[config.mk]
export PLATFORM = ihp-sg13g2
export DESIGN_NAME = ra_controller
export DESIGN_NICKNAME = d
export VERILOG_FILES = /design/src/rtl/ra_controller.sv
export SDC_FILE = /design/constraint.sdc
export NUM_CORES = 1
export LEC_CHECK = 0
export ABC_AREA = 1
export ABC_CLOCK_PERIOD_IN_PS = 2000
export BUFFER_PORTS_ARGS = -buffer_cell sg13g2_buf_1
export CORE_UTILIZATION = 55
export CTS_BUF_LIST = sg13g2_buf_4 sg13g2_buf_8 sg13g2_buf_16
export DETAILED_ROUTE_END_ITERATION = 10
export PLACE_DENSITY = 0.86
export SYNTH_ARGS = -nofsm -noshare
export SYNTH_HDL_FRONTEND = slang
export SYNTH_SLANG_ARGS = --single-unit
[constraint.sdc]
create_clock -name clk -period 2 [get_ports clk]
set_input_delay 0.4 -clock clk [delete_from_list [all_inputs] [get_ports clk]]
set_output_delay 0.4 -clock clk [all_outputs]
set_load 0.05 [all_outputs]
[src/rtl/ra_controller.sv]
// ra_controller: walks spare-allocation candidates through the analyzer until the first cover; RA_CTRL_TIMEOUT_EN adds a per-candidate WAIT timeout
module ra_controller #(
  parameter int NUM_CAND = 32,
  parameter int IDX_W = 5,
  parameter int TIMEOUT = 64
) (
  input  logic             clk,
  input  logic             rst_n,
  input  logic             start,
  input  logic             abort,
  input  logic             must_fail,
  output logic             cand_valid,
  input  logic             cand_ready,
  output logic [IDX_W-1:0] cand_idx,
  input  logic             res_valid,
  input  logic             res_pass,
  input  logic [15:0]      res_addr,
  output logic             busy,
  output logic             done,
  output logic             repairable,
  output logic [15:0]      repair_addr,
  output logic [IDX_W:0]   tried_count,
  output logic             timeout_err
);
  typedef enum logic [1:0] {IDLE, ISSUE, WAIT, DONE} state_t;
  localparam logic [IDX_W-1:0] LAST = IDX_W'(NUM_CAND - 1);
  state_t state;
  logic expired;
`ifdef RA_CTRL_TIMEOUT_EN
  localparam int TW = $clog2(TIMEOUT + 1);
  logic [TW-1:0] tcnt;
  assign expired = tcnt == TW'(TIMEOUT - 1);
`else
  assign expired = 1'b0;
  assign timeout_err = 1'b0;
`endif
  always_ff @(posedge clk or negedge rst_n) begin
    if (!rst_n) begin
      state <= IDLE;
      cand_valid <= 1'b0;
      cand_idx <= '0;
      busy <= 1'b0;
      done <= 1'b0;
      repairable <= 1'b0;
      repair_addr <= '0;
      tried_count <= '0;
`ifdef RA_CTRL_TIMEOUT_EN
      tcnt <= '0;
      timeout_err <= 1'b0;
`endif
    end else if (abort) begin
      state <= IDLE;
      busy <= 1'b0;
      cand_valid <= 1'b0;
      done <= 1'b0;
    end else begin
      done <= 1'b0;
      case (state)
        IDLE: if (start) begin
          cand_idx <= '0;
          tried_count <= '0;
          repairable <= 1'b0;
          repair_addr <= '0;
          busy <= 1'b1;
`ifdef RA_CTRL_TIMEOUT_EN
          timeout_err <= 1'b0;
`endif
          state <= must_fail ? DONE : ISSUE;
          done <= must_fail;
          cand_valid <= !must_fail;
        end
        ISSUE: if (cand_ready) begin
          state <= WAIT;
          cand_valid <= 1'b0;
`ifdef RA_CTRL_TIMEOUT_EN
          tcnt <= '0;
`endif
        end
        WAIT: if (res_valid || expired) begin
          tried_count <= tried_count + 1'b1;
`ifdef RA_CTRL_TIMEOUT_EN
          if (!res_valid) timeout_err <= 1'b1;
`endif
          if (res_valid && res_pass) begin
            repair_addr <= res_addr;
            repairable <= 1'b1;
            state <= DONE;
            done <= 1'b1;
          end else if (cand_idx == LAST) begin
            state <= DONE;
            done <= 1'b1;
          end else begin
            cand_idx <= cand_idx + 1'b1;
            state <= ISSUE;
            cand_valid <= 1'b1;
          end
        end
`ifdef RA_CTRL_TIMEOUT_EN
        else tcnt <= tcnt + 1'b1;
`endif
        DONE: begin
          state <= IDLE;
          busy <= 1'b0;
        end
        default: state <= IDLE;
      endcase
    end
  end
endmodule
# Yosys cells after proc, flatten, opt, wreduce, memory -nomap -nowiden
# Cells that the tools add are included.
[totals] register_bits=33 input_bits=24 out_inout_bits=32
[op_classes] add_sub_neg=2 eq_ne=14 muxes=40 n_bitwise=1 reduce_logical=12
[op_table] op="$mux 16" n=3
[op_table] op="$pmux 16 s2" n=1
[op_table] op="$mux 5" n=4
[op_table] op="$mux 1" n=16
[op_table] op="$ne 3x3->1 const B" n=5
[op_table] op="$mux 2" n=7
[op_table] op="$mux 6" n=2
[op_table] op="$pmux 6 s2" n=1
[op_table] op="$reduce_and 6->1" n=2
[op_table] op="$ne 2x2->1 const B" n=5
[op_table] op="$pmux 5 s2" n=1
[op_table] op="$pmux 2 s4" n=1
[op_table] op="$add 6x1->6 const B" n=1
[op_table] op="$pmux 1 s2" n=3
[op_table] op="$add 5x1->5 const B" n=1
[op_table] op="$eq 5x5->1 const B" n=1
[op_table] op="$reduce_and 5->1" n=1
[op_table] op="$eq 2x2->1 const B" n=2
[op_table] op="$reduce_and 4->1" n=1
[op_table] op="$reduce_bool 4->1" n=1
[op_table] op="$pmux 1 s3" n=1
[op_table] op="$reduce_and 3->1" n=1
[op_table] op="$reduce_bool 3->1" n=1
[op_table] op="$eq 2x1->1 const B" n=1
[op_table] op="6 further kinds" n=6

# Longest topological paths before layout
# Gate-level depths: netlist (run 1).
[depth] ltp_word=6 depth_mapped=8

# Worst setup path before layout (run 1)
# No wires, ideal clock.
[synth_timing] path_kind="input -> register" from="input port abort" to="register repair_addr[0]" setup_time_ns=0.127 arrival_ns=1.043 setup_slack_ns=0.830 stages=6 path_cell_list="inv_1 > nand2_2 > nor4_2 > buf_8 > nand2_2 > o21ai_1"
[synth_between] elab_chain_len=2
[synth_rtl] element="from (decl)" line="10" rtl="input logic abort,"
[synth_rtl] element="$not 1->1 (no line)"
[synth_rtl] element="$reduce_and 5->1 (no line)"
[synth_rtl] element="to (signal assigned)" line="85" rtl="repair_addr <= res_addr;"
[synth_rtl] element="to (decl)" line="21" rtl="output logic [15:0] repair_addr,"
# No other way between the ends.
# A chain may end at the register's enable or synchronous reset.

# Final worst setup path (run 1)
[layout_timing] from="register state[0]" to="register repair_addr[4]"
[layout_between] elab_chain_len=3 word_cells_on_any_way=8 classes_between="eq/ne: 4; mux: 1; reduce/logical: 3"
[layout_rtl] element="from (decl)" line="27" rtl="state_t state;"
[layout_rtl] element="from (signal assigned)" line="68" rtl="state <= must_fail ? DONE : ISSUE;"
[layout_rtl] element="$eq 2x2->1 or $logic_not 2->1 (tied branches)" line="58" rtl="case (state)"
[layout_rtl] element="$ne 2x2->1 (no line) or $reduce_bool 2->1 (tied branches)"
[layout_rtl] element="$reduce_and 5->1 (no line)"
# Parallel ways exist; a longest one is shown, timed or not.

==> results.toml, run 1 <==
[worst_setup_path]
worstPathRequired_ns = 2.08
crit_arrival_ns = 1.40
crit_buf_inv = 3
criticalPathCategory = "flop to flop"
cp_max_fo = 8
cp_slowest_cell = "buf_1"
path_delay_family = "buffers and inverters"
rrSetupSlack_ns = 0.68
crit_chain = "inv_8 -> nand2_2 -> buf_1 -> nor4_2 -> buf_1 -> nand2_2 -> o21ai_1"
endpoint_kind = "flop"
cp_num_cells = 7
r2r-end = "repair_addr[4]"
critPathMaxStageDelay_ns = 0.27
reg2reg_from = "state[0]"
r2r_cells = 7
crit_path_start_kind = "flop"

[logic_synthesis]
synthCells = 197
syn_area_sq_mm = 0.00297
synth_area_leaders = "dfrbpq_1 54%, nand2_1 10%, o21ai_1 6.4%, inv_1 5.1%, nand2_2 4.4%"
synth_top_area_share_pct = 54.4
synthesis.nets = 221
yosys_warnings = 1
synth_cell_types = 22
yosysTopAreaCell = "dfrbpq_1"
synth-seq-area-share_pct = 54.4
ys_seq_elements = 33
syn_avg_cell_area_sq_um = 15.1

[place]
place_hpwl_mm = 4.45
placed_cells = 258
post_dp_cell_area_sq_mm = 0.00339
gp_congestion = 0.493
port_buffers = 54

[worst_hold_path]
hp-class = "flop to flop"
hold_end = "busy"
hold_depth = 2
min_from = "busy"

[run]
drv_cap = 0

[grt]
antenna_found_initial = 0
grt_overflow = 0
grt_pass1_vias = 1430
grt_pass1_wl_mm = 9.04
grt_max_degree = 9
grt_util_all_layers_pct = 6.90

[finish]
layout-drive-gt1-share_pct = 9.12
mostFrequentLayoutCell = "buf_1"
syn_to_final_growth_pct = 19.6
fin_cells = 274
fin_area_sq_mm = 0.00356
nets = 293
layout_common_cells = "66 x buf_1, 43 x nand2_1, 35 x inv_1"
diodes = 0

[floorplanning]
n_tap_cell = 0
start_util_pct = 56.8
row_count = 19
die_area_sq_mm = 0.0118
core_sq_mm = 0.00524
fp.dieW_um = 109
die_h_um = 109
ios = 56

[drt]
drtPass1Iterations = 4
routed_via_density = 5.14
wl_per_cell_um = 19.9
routed_wirelength_mm = 5.46
drt_iter0_markers = 87
route.vias.total = 1409
antenna_left = 0
drc = 0

[timing]
clock_skew_ns = 0.00538
holdWs_ns = 0.289
timing.fmax_mhz = 758
finalHoldViolCount = 0
rsz0062_at_grt = "false"
worst_pin_slew_ns = 0.273
setup_viol = 0
finalSetupTns_ns = 0
period_minus_slack_ns = 1.32
drv_fanout = 0
period_share_pct = 66.0
slew_violations = 0
relSlewSlack_pct = 89.1

[power_and_ir_drop]
cellPowerDensity_mw_per_mm2 = 549
ir_worst_vdd_uv = 4760
p_leak_nw = 119
power_w = 0.00195

[clocking]
ctsResizeCount = 0
clockRootBuffer = "buf_4"
cts_tree = "built"
clk_pin_slew_ns = 0.04
htree_num_levels = 3
clock-sinks = 33
cts_post_setup_buffers_inserted = 0
numCtsBuffers = 9
ctsHoldBuffers = 0
clock_latency_ns = 0.22
cts_buffer_depth = 2

[status]
status = "complete, no violations"
[worst max path at each step]
stage	to	slack, ns	start
after CTS	repair_addr[4]	0.67	state[0]
after floorplan	repair_addr[0]	0.83	abort
after global placement	repair_addr[4]	0.58	abort
after global routing	repair_addr[4]	0.56	state[0]
after detailed placement	repair_addr[4]	0.56	abort
final	repair_addr[4]	0.68	state[0]
[area by class of cell]
cell class                      count  area, sq um
Timing Repair Buffer               66          479
Fill cell                         271         1680
Clock inverter                      7         38.1
Tie cell                            1         7.26
Multi-Input combinational cell    128         1110
Inverter                           30          178
Sequential cell                    33         1620
Clock buffer                        9          131
[cell usage after synthesis]
library cell and number:
nand2_2 12, tielo 1, nand2_1 43, inv_1 28
buf_1 1, nor2_1 13, nand3_1 13, nor3_2 1
buf_8 1, and2_1 1, o21ai_1 21, inv_8 1
a21oi_1 8, nor4_2 1, nand2b_1 4, nor2b_1 4
nand3b_1 2, inv_2 1, buf_4 1, dfrbpq_1 33
buf_2 2, nor3_1 5
[per-layer routing]
layer,GRT usage (%),wire (um),vias to the layer above
Metal5,0,0,-
Metal4,0,142,0
Metal3,8.95,2010,29
Metal2,20.2,3310,585
Metal1,-,-,795
[worst min-delay path, stage by stage, from the launching register on]
cell	delay, ns
dfrbpq_1	0.18
a21oi_1	0.05
nor3_1	0.03
[power breakdown]
part           switching, W  internal [W]
clock              0.000157      0.000175
combinational      0.000380      0.000138
sequential        0.0000573       0.00105
[cells by family after synthesis]
kind of cell / after synthesis / synth area share, %
buffers and inverters: 35 / 8.11
flip-flops: 33 / 54.4
other: 1 / 0.244
AO/OA/AOI/OAI: 29 / 8.85
AND/OR/NAND/NOR: 99 / 28.4
[sequential cells by signal, indices dropped and copies added (netlist names)]
| name | flops |
|---|---|
| busy | 1 |
| cand_idx | 5 |
| cand_valid | 1 |
| done | 1 |
| repair_addr | 16 |
| repairable | 1 |
| state | 2 |
| tried_count | 6 |
[through the flow]
step	utilization, %	worst slack, ns
floorplan	-	0.830
global placement	64.7	0.584
global route	67.9	0.559
CTS	67.9	0.671
finish	67.9	0.680
detailed placement	64.7	0.557
No activity file was read; power rests on OpenSTA's default activity.
==> inputs of run 2 (changes only) <==
--- a/config.mk
+++ b/config.mk
@@ -6,12 +6,12 @@
 export NUM_CORES = 1
 export LEC_CHECK = 0
 export ABC_AREA = 1
-export ABC_CLOCK_PERIOD_IN_PS = 2000
+export ABC_CLOCK_PERIOD_IN_PS = 1100
 export BUFFER_PORTS_ARGS = -buffer_cell sg13g2_buf_1
-export CORE_UTILIZATION = 55
+export CORE_UTILIZATION = 47
 export CTS_BUF_LIST = sg13g2_buf_4 sg13g2_buf_8 sg13g2_buf_16
 export DETAILED_ROUTE_END_ITERATION = 10
-export PLACE_DENSITY = 0.86
+export PLACE_DENSITY = 0.78
 export SYNTH_ARGS = -nofsm -noshare
 export SYNTH_HDL_FRONTEND = slang
 export SYNTH_SLANG_ARGS = --single-unit
==> constraint.sdc (replaced) <==
create_clock -name clk -period 1.1 [get_ports clk]
set_input_delay 0.22 -clock clk [delete_from_list [all_inputs] [get_ports clk]]
set_output_delay 0.22 -clock clk [all_outputs]
set_load 0.05 [all_outputs]
==> run 2 against run 1 <==
Count of clock-buffer cells in the layout is the same. Worst setup slack lost 0.62 ns. Sequential cell count is the same. Core utilization shrank 4.9 points. Highest routed layer unchanged. Combinational power grew 100%. Critical path depth is the same.
==> results.toml, run 2 (synthesized netlist as in run 1, its figures left out) <==
[status]
status = "complete, no violations"

[worst_setup_path]
worstPathRequired_ns = 1.18
cp_max_fo = 8
crit_path_start_kind = "flop"
crit_chain = "inv_8 -> nand2_2 -> nor4_2 -> buf_2 -> buf_8 -> nand2_1 -> o21ai_1"
crit_arrival_ns = 1.12
path_delay_family = "simple AND/OR/NAND/NOR gates"
cp_slowest_cell = "dfrbpq_2"
crit_buf_inv = 3
endpoint_kind = "flop"
criticalPathCategory = "flop to flop"
critPathMaxStageDelay_ns = 0.22

[place]
post-place-ws_ns = -0.0165
place_hpwl_mm = 4.53
gp_congestion = 0.482
port_buffers = 54
post_dp_cell_area_sq_mm = 0.00349

[drt]
wl_metal2_mm = 3.25
wl_metal4_um = 133
routed_wirelength_mm = 5.79
drc = 0
wl_per_cell_um = 19.7
routed_via_density = 5.02
wl_metal3_mm = 2.40
drtPass1Iterations = 4
drt_iter0_markers = 104
antenna_left = 0
route.vias.total = 1470

[floorplanning]
die_h_um = 115
row_count = 20
ios = 56
die_area_sq_mm = 0.0131
fp.dieW_um = 115
core_sq_mm = 0.00599
start_util_pct = 49.7
n_tap_cell = 0

[clocking]
clockRootBuffer = "buf_4"
clk_pin_slew_ns = 0.04
clock_latency_ns = 0.22
cts_tree = "built"
htree_num_levels = 3
cts_buffer_depth = 2
numCtsBuffers = 9
clock-sinks = 33
ctsHoldBuffers = 0

[finish]
fin_area_sq_mm = 0.00377
syn_to_final_growth_pct = 26.8
reg.largest.list = "repair_addr: 16 flops, tried_count: 6 flops, cand_idx: 5 flops"
utilization_pct = 63.0
top_register = "repair_addr"
fillers = 339
layout-drive-gt1-share_pct = 13.7
diodes = 0
mostFrequentLayoutCell = "buf_1"
layout_common_cells = "77 x buf_1, 43 x nand2_1, 35 x inv_1"
largest_reg_flops = 16
nets = 312

[power_and_ir_drop]
cellPowerDensity_mw_per_mm2 = 974
power_w = 0.00367
ir_worst_vdd_uv = 7410
p_leak_nw = 152

[worst_hold_path]
hp-class = "input port to flop"

[timing]
setup_viol = 0
timing.fmax_mhz = 960
clock_skew_ns = 0.00559
holdWs_ns = 0.155
period_minus_slack_ns = 1.04
rsz0062_at_grt = "true"
worst_pin_slew_ns = 0.247
drv_fanout = 0
setup_ws_ns = 0.0587
relSlewSlack_pct = 90.2
slew_violations = 0
finalHoldViolCount = 0
period_share_pct = 94.7

[grt]
grt_pass1_vias = 1489
grt_pass1_wl_mm = 9.03
grt_overflow = 0
antenna_found_initial = 0
grt_util_all_layers_pct = 6.44
grt_max_degree = 9

[run]
drv_cap = 0
## run 2: power by group
group | internal, W | switching [W]
clock | 0.000318 | 0.000291
combinational | 0.000328 | 0.000719
sequential | 0.00191 | 0.0000998
total | 0.00256 | 0.00111
## run 2: stage by stage
| stage | std cells | TNS [ns] |
|---|---|---|
| 2_1_floorplan | 197 | 0 |
| 4_1_cts | 283 | 0 |
| 5_1_grt | 293 | -0.0360 |
| 6_report | 293 | 0 |
| 3_3_place_gp | 267 | 0 |
| 3_5_place_dp | 267 | -0.0165 |
## run 2: timing repair
action,4_1_cts,5_1_grt
endpoints found under the hold margin,0,0
setup endpoints to repair,0,28
setup buffers,0,10
resized for setup,0,9
## run 2: final timing paths
check,startpoint,end,slack (ns),cells past startpoint
setup / recovery,state[0],repair_addr[13],0.06,7
hold / removal,abort,done,0.15,2
setup reg to reg,state[0],repair_addr[13],0.06,7
hold reg to reg,cand_valid,cand_valid,0.29,2
max in group asynchronous,rst_n,done,0.50,2
min in group asynchronous,rst_n,cand_idx[1],0.30,1
## run 2: final cells by class
class	count	area (sq um)	area share, %
Clock buffer	9	131	3.46
Sequential cell	33	1620	43.1
Multi-Input combinational cell	128	1120	29.7
Timing Repair Buffer	85	671	17.8
Tie cell	1	7.26	0.192
Inverter	30	178	4.72
Clock inverter	7	38.1	1.01
## run 2: worst register-to-register path, stage delays in order, from the launching register on
cell	delay, ns
dfrbpq_2	0.22
inv_8	0.03
nand2_2	0.11
nor4_2	0.22
buf_2	0.13
buf_8	0.09
nand2_1	0.05
o21ai_1	0.05
## run 2: routing by layer
| layer | track usage, % | vias to the layer above | share of wire (%) |
|---|---|---|---|
| Metal4 | 0 | 0 | 2.3 |
| Metal3 | 10.1 | 31 | 41 |
| Metal1 | - | 830 | - |
| Metal2 | 16.4 | 609 | 56 |
| Metal5 | 0 | - | 0 |
==> inputs of run 3 (changes only) <==
--- a/config.mk
+++ b/config.mk
@@ -5,12 +5,12 @@
 export SDC_FILE = /design/constraint.sdc
 export NUM_CORES = 1
 export LEC_CHECK = 0
-export ABC_AREA = 1
 export ABC_CLOCK_PERIOD_IN_PS = 1100
 export BUFFER_PORTS_ARGS = -buffer_cell sg13g2_buf_1
 export CORE_UTILIZATION = 47
 export CTS_BUF_LIST = sg13g2_buf_4 sg13g2_buf_8 sg13g2_buf_16
 export DETAILED_ROUTE_END_ITERATION = 10
+export GPL_TIMING_DRIVEN = 0
 export PLACE_DENSITY = 0.78
 export SYNTH_ARGS = -nofsm -noshare
 export SYNTH_HDL_FRONTEND = slang
==> run 3 against run 2 <==
Critical path depth shrank 1. Combinational power fell by 45%. First-iteration DRC count decreased by 47%. Sequential cell count did not move. Routed wire length up 13%. Non-clock buffer count did not move. Critical endpoint is now cand_idx[1]. Largest power group unchanged.
==> results.toml, run 3 <==
[status]
status = "complete, no violations"

[floorplanning]
row_count = 20
die_area_sq_mm = 0.0132
die_h_um = 115
fp.dieW_um = 115
n_tap_cell = 0
start_util_pct = 50.1
core_sq_mm = 0.00599
ios = 56

[logic_synthesis]
syn_area_sq_mm = 0.00300
synthesis.nets = 204
synth_cell_types = 27
synth_top_area_share_pct = 53.9
yosys.area_share.simple_pct = 24.6
yosysMostFrequentCell = "nand2_1"
syn_avg_cell_area_sq_um = 16.7
synthXorXnorAreaFrac_pct = 2.42
ys_seq_elements = 33
synth_common_cells = "40 x nand2_1, 33 x dfrbpq_1, 23 x o21ai_1"
synthCells = 180
yosysTopAreaCell = "dfrbpq_1"
synth_top_flop_cell = "dfrbpq_1"
synth_compound_area_share_pct = 11.1
yosys_warnings = 1
synth_comb_area_leader = "simple AND/OR/NAND/NOR gates"
synth-seq-area-share_pct = 53.9
synthMuxAreaShare_pct = 2.48
synth_area_leaders = "dfrbpq_1 54%, nand2_1 9.7%, o21ai_1 7.0%, nor2_1 2.9%, a21oi_1 2.4%"

[finish]
diodes = 0
fin_cells = 270
layout-drive-gt1-share_pct = 13.3
largest_reg_flops = 16
mostFrequentLayoutCell = "buf_1"
top_register = "repair_addr"
fin_area_sq_mm = 0.00386
layout_common_cells = "66 x buf_1, 39 x nand2_1, 31 x dfrbpq_1"
nets = 289
reg.largest.list = "repair_addr: 16 flops, tried_count: 6 flops, cand_idx: 5 flops"
syn_to_final_growth_pct = 28.9

[grt]
grt_pass1_vias = 1601
antenna_found_initial = 0
grt_pass1_wl_mm = 10.1
grt_overflow = 0
grt_max_degree = 9
grt_util_all_layers_pct = 7.09

[timing]
holdWs_ns = 0.163
relSlewSlack_pct = 90.5
drv_fanout = 0
setup_viol = 0
clock_skew_ns = 0.00763
finalHoldViolCount = 0
rsz0062_at_grt = "false"
period_minus_slack_ns = 1.04
slew_violations = 0
worst_pin_slew_ns = 0.237
timing.fmax_mhz = 961
period_share_pct = 94.6

[drt]
antenna_left = 0
wl_metal3_mm = 3.19
wl_per_cell_um = 24.2
drc = 0
drtPass1Iterations = 4
wl_metal2_mm = 3.30
route.vias.total = 1503
routed_via_density = 5.57
wl_metal4_um = 40
drt_iter0_markers = 55
routed_wirelength_mm = 6.53

[worst_setup_path]
rrSetupSlack_ns = 0.06
endpoint_kind = "flop"
crit_path_start_kind = "flop"
criticalPathCategory = "flop to flop"
crit_arrival_ns = 1.14
worstPathRequired_ns = 1.20
cp_max_fo = 8

[power_and_ir_drop]
p_switching_w = 0.000729
p_clk_share_pct = 20.8
combPwrFrac_pct = 19.0
cellPowerDensity_mw_per_mm2 = 783
ir_worst_vdd_uv = 8520
p_leak_nw = 152
switching_share_pct = 24.1
sequentialPowerShare_pct = 60.2
p_int_w = 0.00230

[clocking]
cts_buffer_depth = 2
clock-sinks = 33
clk_pin_slew_ns = 0.05
clock_latency_ns = 0.22
numCtsBuffers = 9
cts_tree = "built"
htree_num_levels = 3
clockRootBuffer = "buf_4"

[place]
post_dp_cell_area_sq_mm = 0.00349
place_hpwl_mm = 4.83
port_buffers = 54
gp_congestion = 0.483
placed_cells = 248

[run]
drv_cap = 0

[worst_hold_path]
hp-class = "input port to flop"
-- run 3: cell count changes in the layout (fill, tap and decap cells not counted), sizes merged, moves of 2 or more --
cell | before | now
nand3b | 2 | 0
nor3 | 6 | 2
nand4 | 0 | 4
mux2 | 0 | 4
and4 | 0 | 3
and3 | 0 | 3
inv | 37 | 11
xor2 | 0 | 5
nand2 | 55 | 40
a21o | 0 | 3
o21ai | 21 | 23
and2 | 1 | 4
nand2b | 4 | 7
nand3 | 13 | 5
-- run 3: timing repair --
action / in CTS / in global routing
endpoints found under the setup margin: 23 / 24
pin swaps: 1 / 2
hold buffers: 0 / 0
resized for setup: 15 / 16
setup buffers: 4 / 2
-- run 3: cell type report --
class,instances,area (sq um)
plain buffers,11,161
tie cells,1,7.26
repair buffers,74,651
flip-flops and latches,33,1620
clock buffers,9,131
fillers,323,2120
multi-input cells,131,1230
inverters,4,21.8
clock inverters,7,38.1
-- run 3: logic make-up (layout without fill, tap and decap cells) --
kind of cell | Yosys count | in the layout
muxes | 4 | 4
DFF | 33 | 33
xor gates and xnor gates | 5 | 5
buffers and inverters | 15 | 105
other | 1 | 1
AOI/OAI and AO/OA | 35 | 35
and+or+nand+nor | 87 | 87
-- run 3: critical path, cell delays in order (launching register included) --
cell and delay, ns:
dfrbpq_2 0.20, mux2_2 0.15, and2_1 0.10, buf_8 0.08, buf_8 0.07, and4_1 0.15, mux2_1 0.16
-- run 3: power by group through the flow --
stage               logic (W)  registers [W]  clock network, W
floorplan            0.000186        0.00200                 0
global placement     0.000492        0.00183                 0
detailed placement   0.000514        0.00184                 0
CTS                  0.000546        0.00182          0.000643
global route         0.000618        0.00183          0.000703
finish               0.000576        0.00182          0.000629
-- run 3: path summary, 6_finish.rpt --
check | depth (start not counted) | to | start
worst max-delay path | 6 | cand_idx[1] | state[1]
worst min-delay path | 3 | repair_addr[7] | res_addr[7]
worst max register to register | 6 | cand_idx[1] | state[1]
worst min register to register | 2 | repair_addr[9] | repair_addr[9]
max in group asynchronous | 3 | repair_addr[11] | rst_n
min in group asynchronous | 1 | tried_count[4] | rst_n
-- run 3: per-layer routing --
metal / global-route usage, % / vias to the layer above / part of all wire [%]
Metal5: 0 / - / 0
Metal4: 0 / 0 / 0.61
Metal3: 12.6 / 15 / 49
Metal2: 16.1 / 687 / 51
Metal1: - / 801 / -
-- run 3: per-stage QoR --
stage | worst slack, ns | setup TNS, ns | power, W | util, %
4_1_cts | 0.0000294 | 0 | 0.00301 | 62.7
2_1_floorplan | 0.0495 | 0 | 0.00219 | -
3_5_place_dp | -0.267 | -3.65 | 0.00235 | 58.3
5_1_grt | 0.00798 | 0 | 0.00315 | 64.5
3_3_place_gp | -0.161 | -5.17 | 0.00233 | 56.6
6_report | 0.0590 | 0 | 0.00303 | 64.5
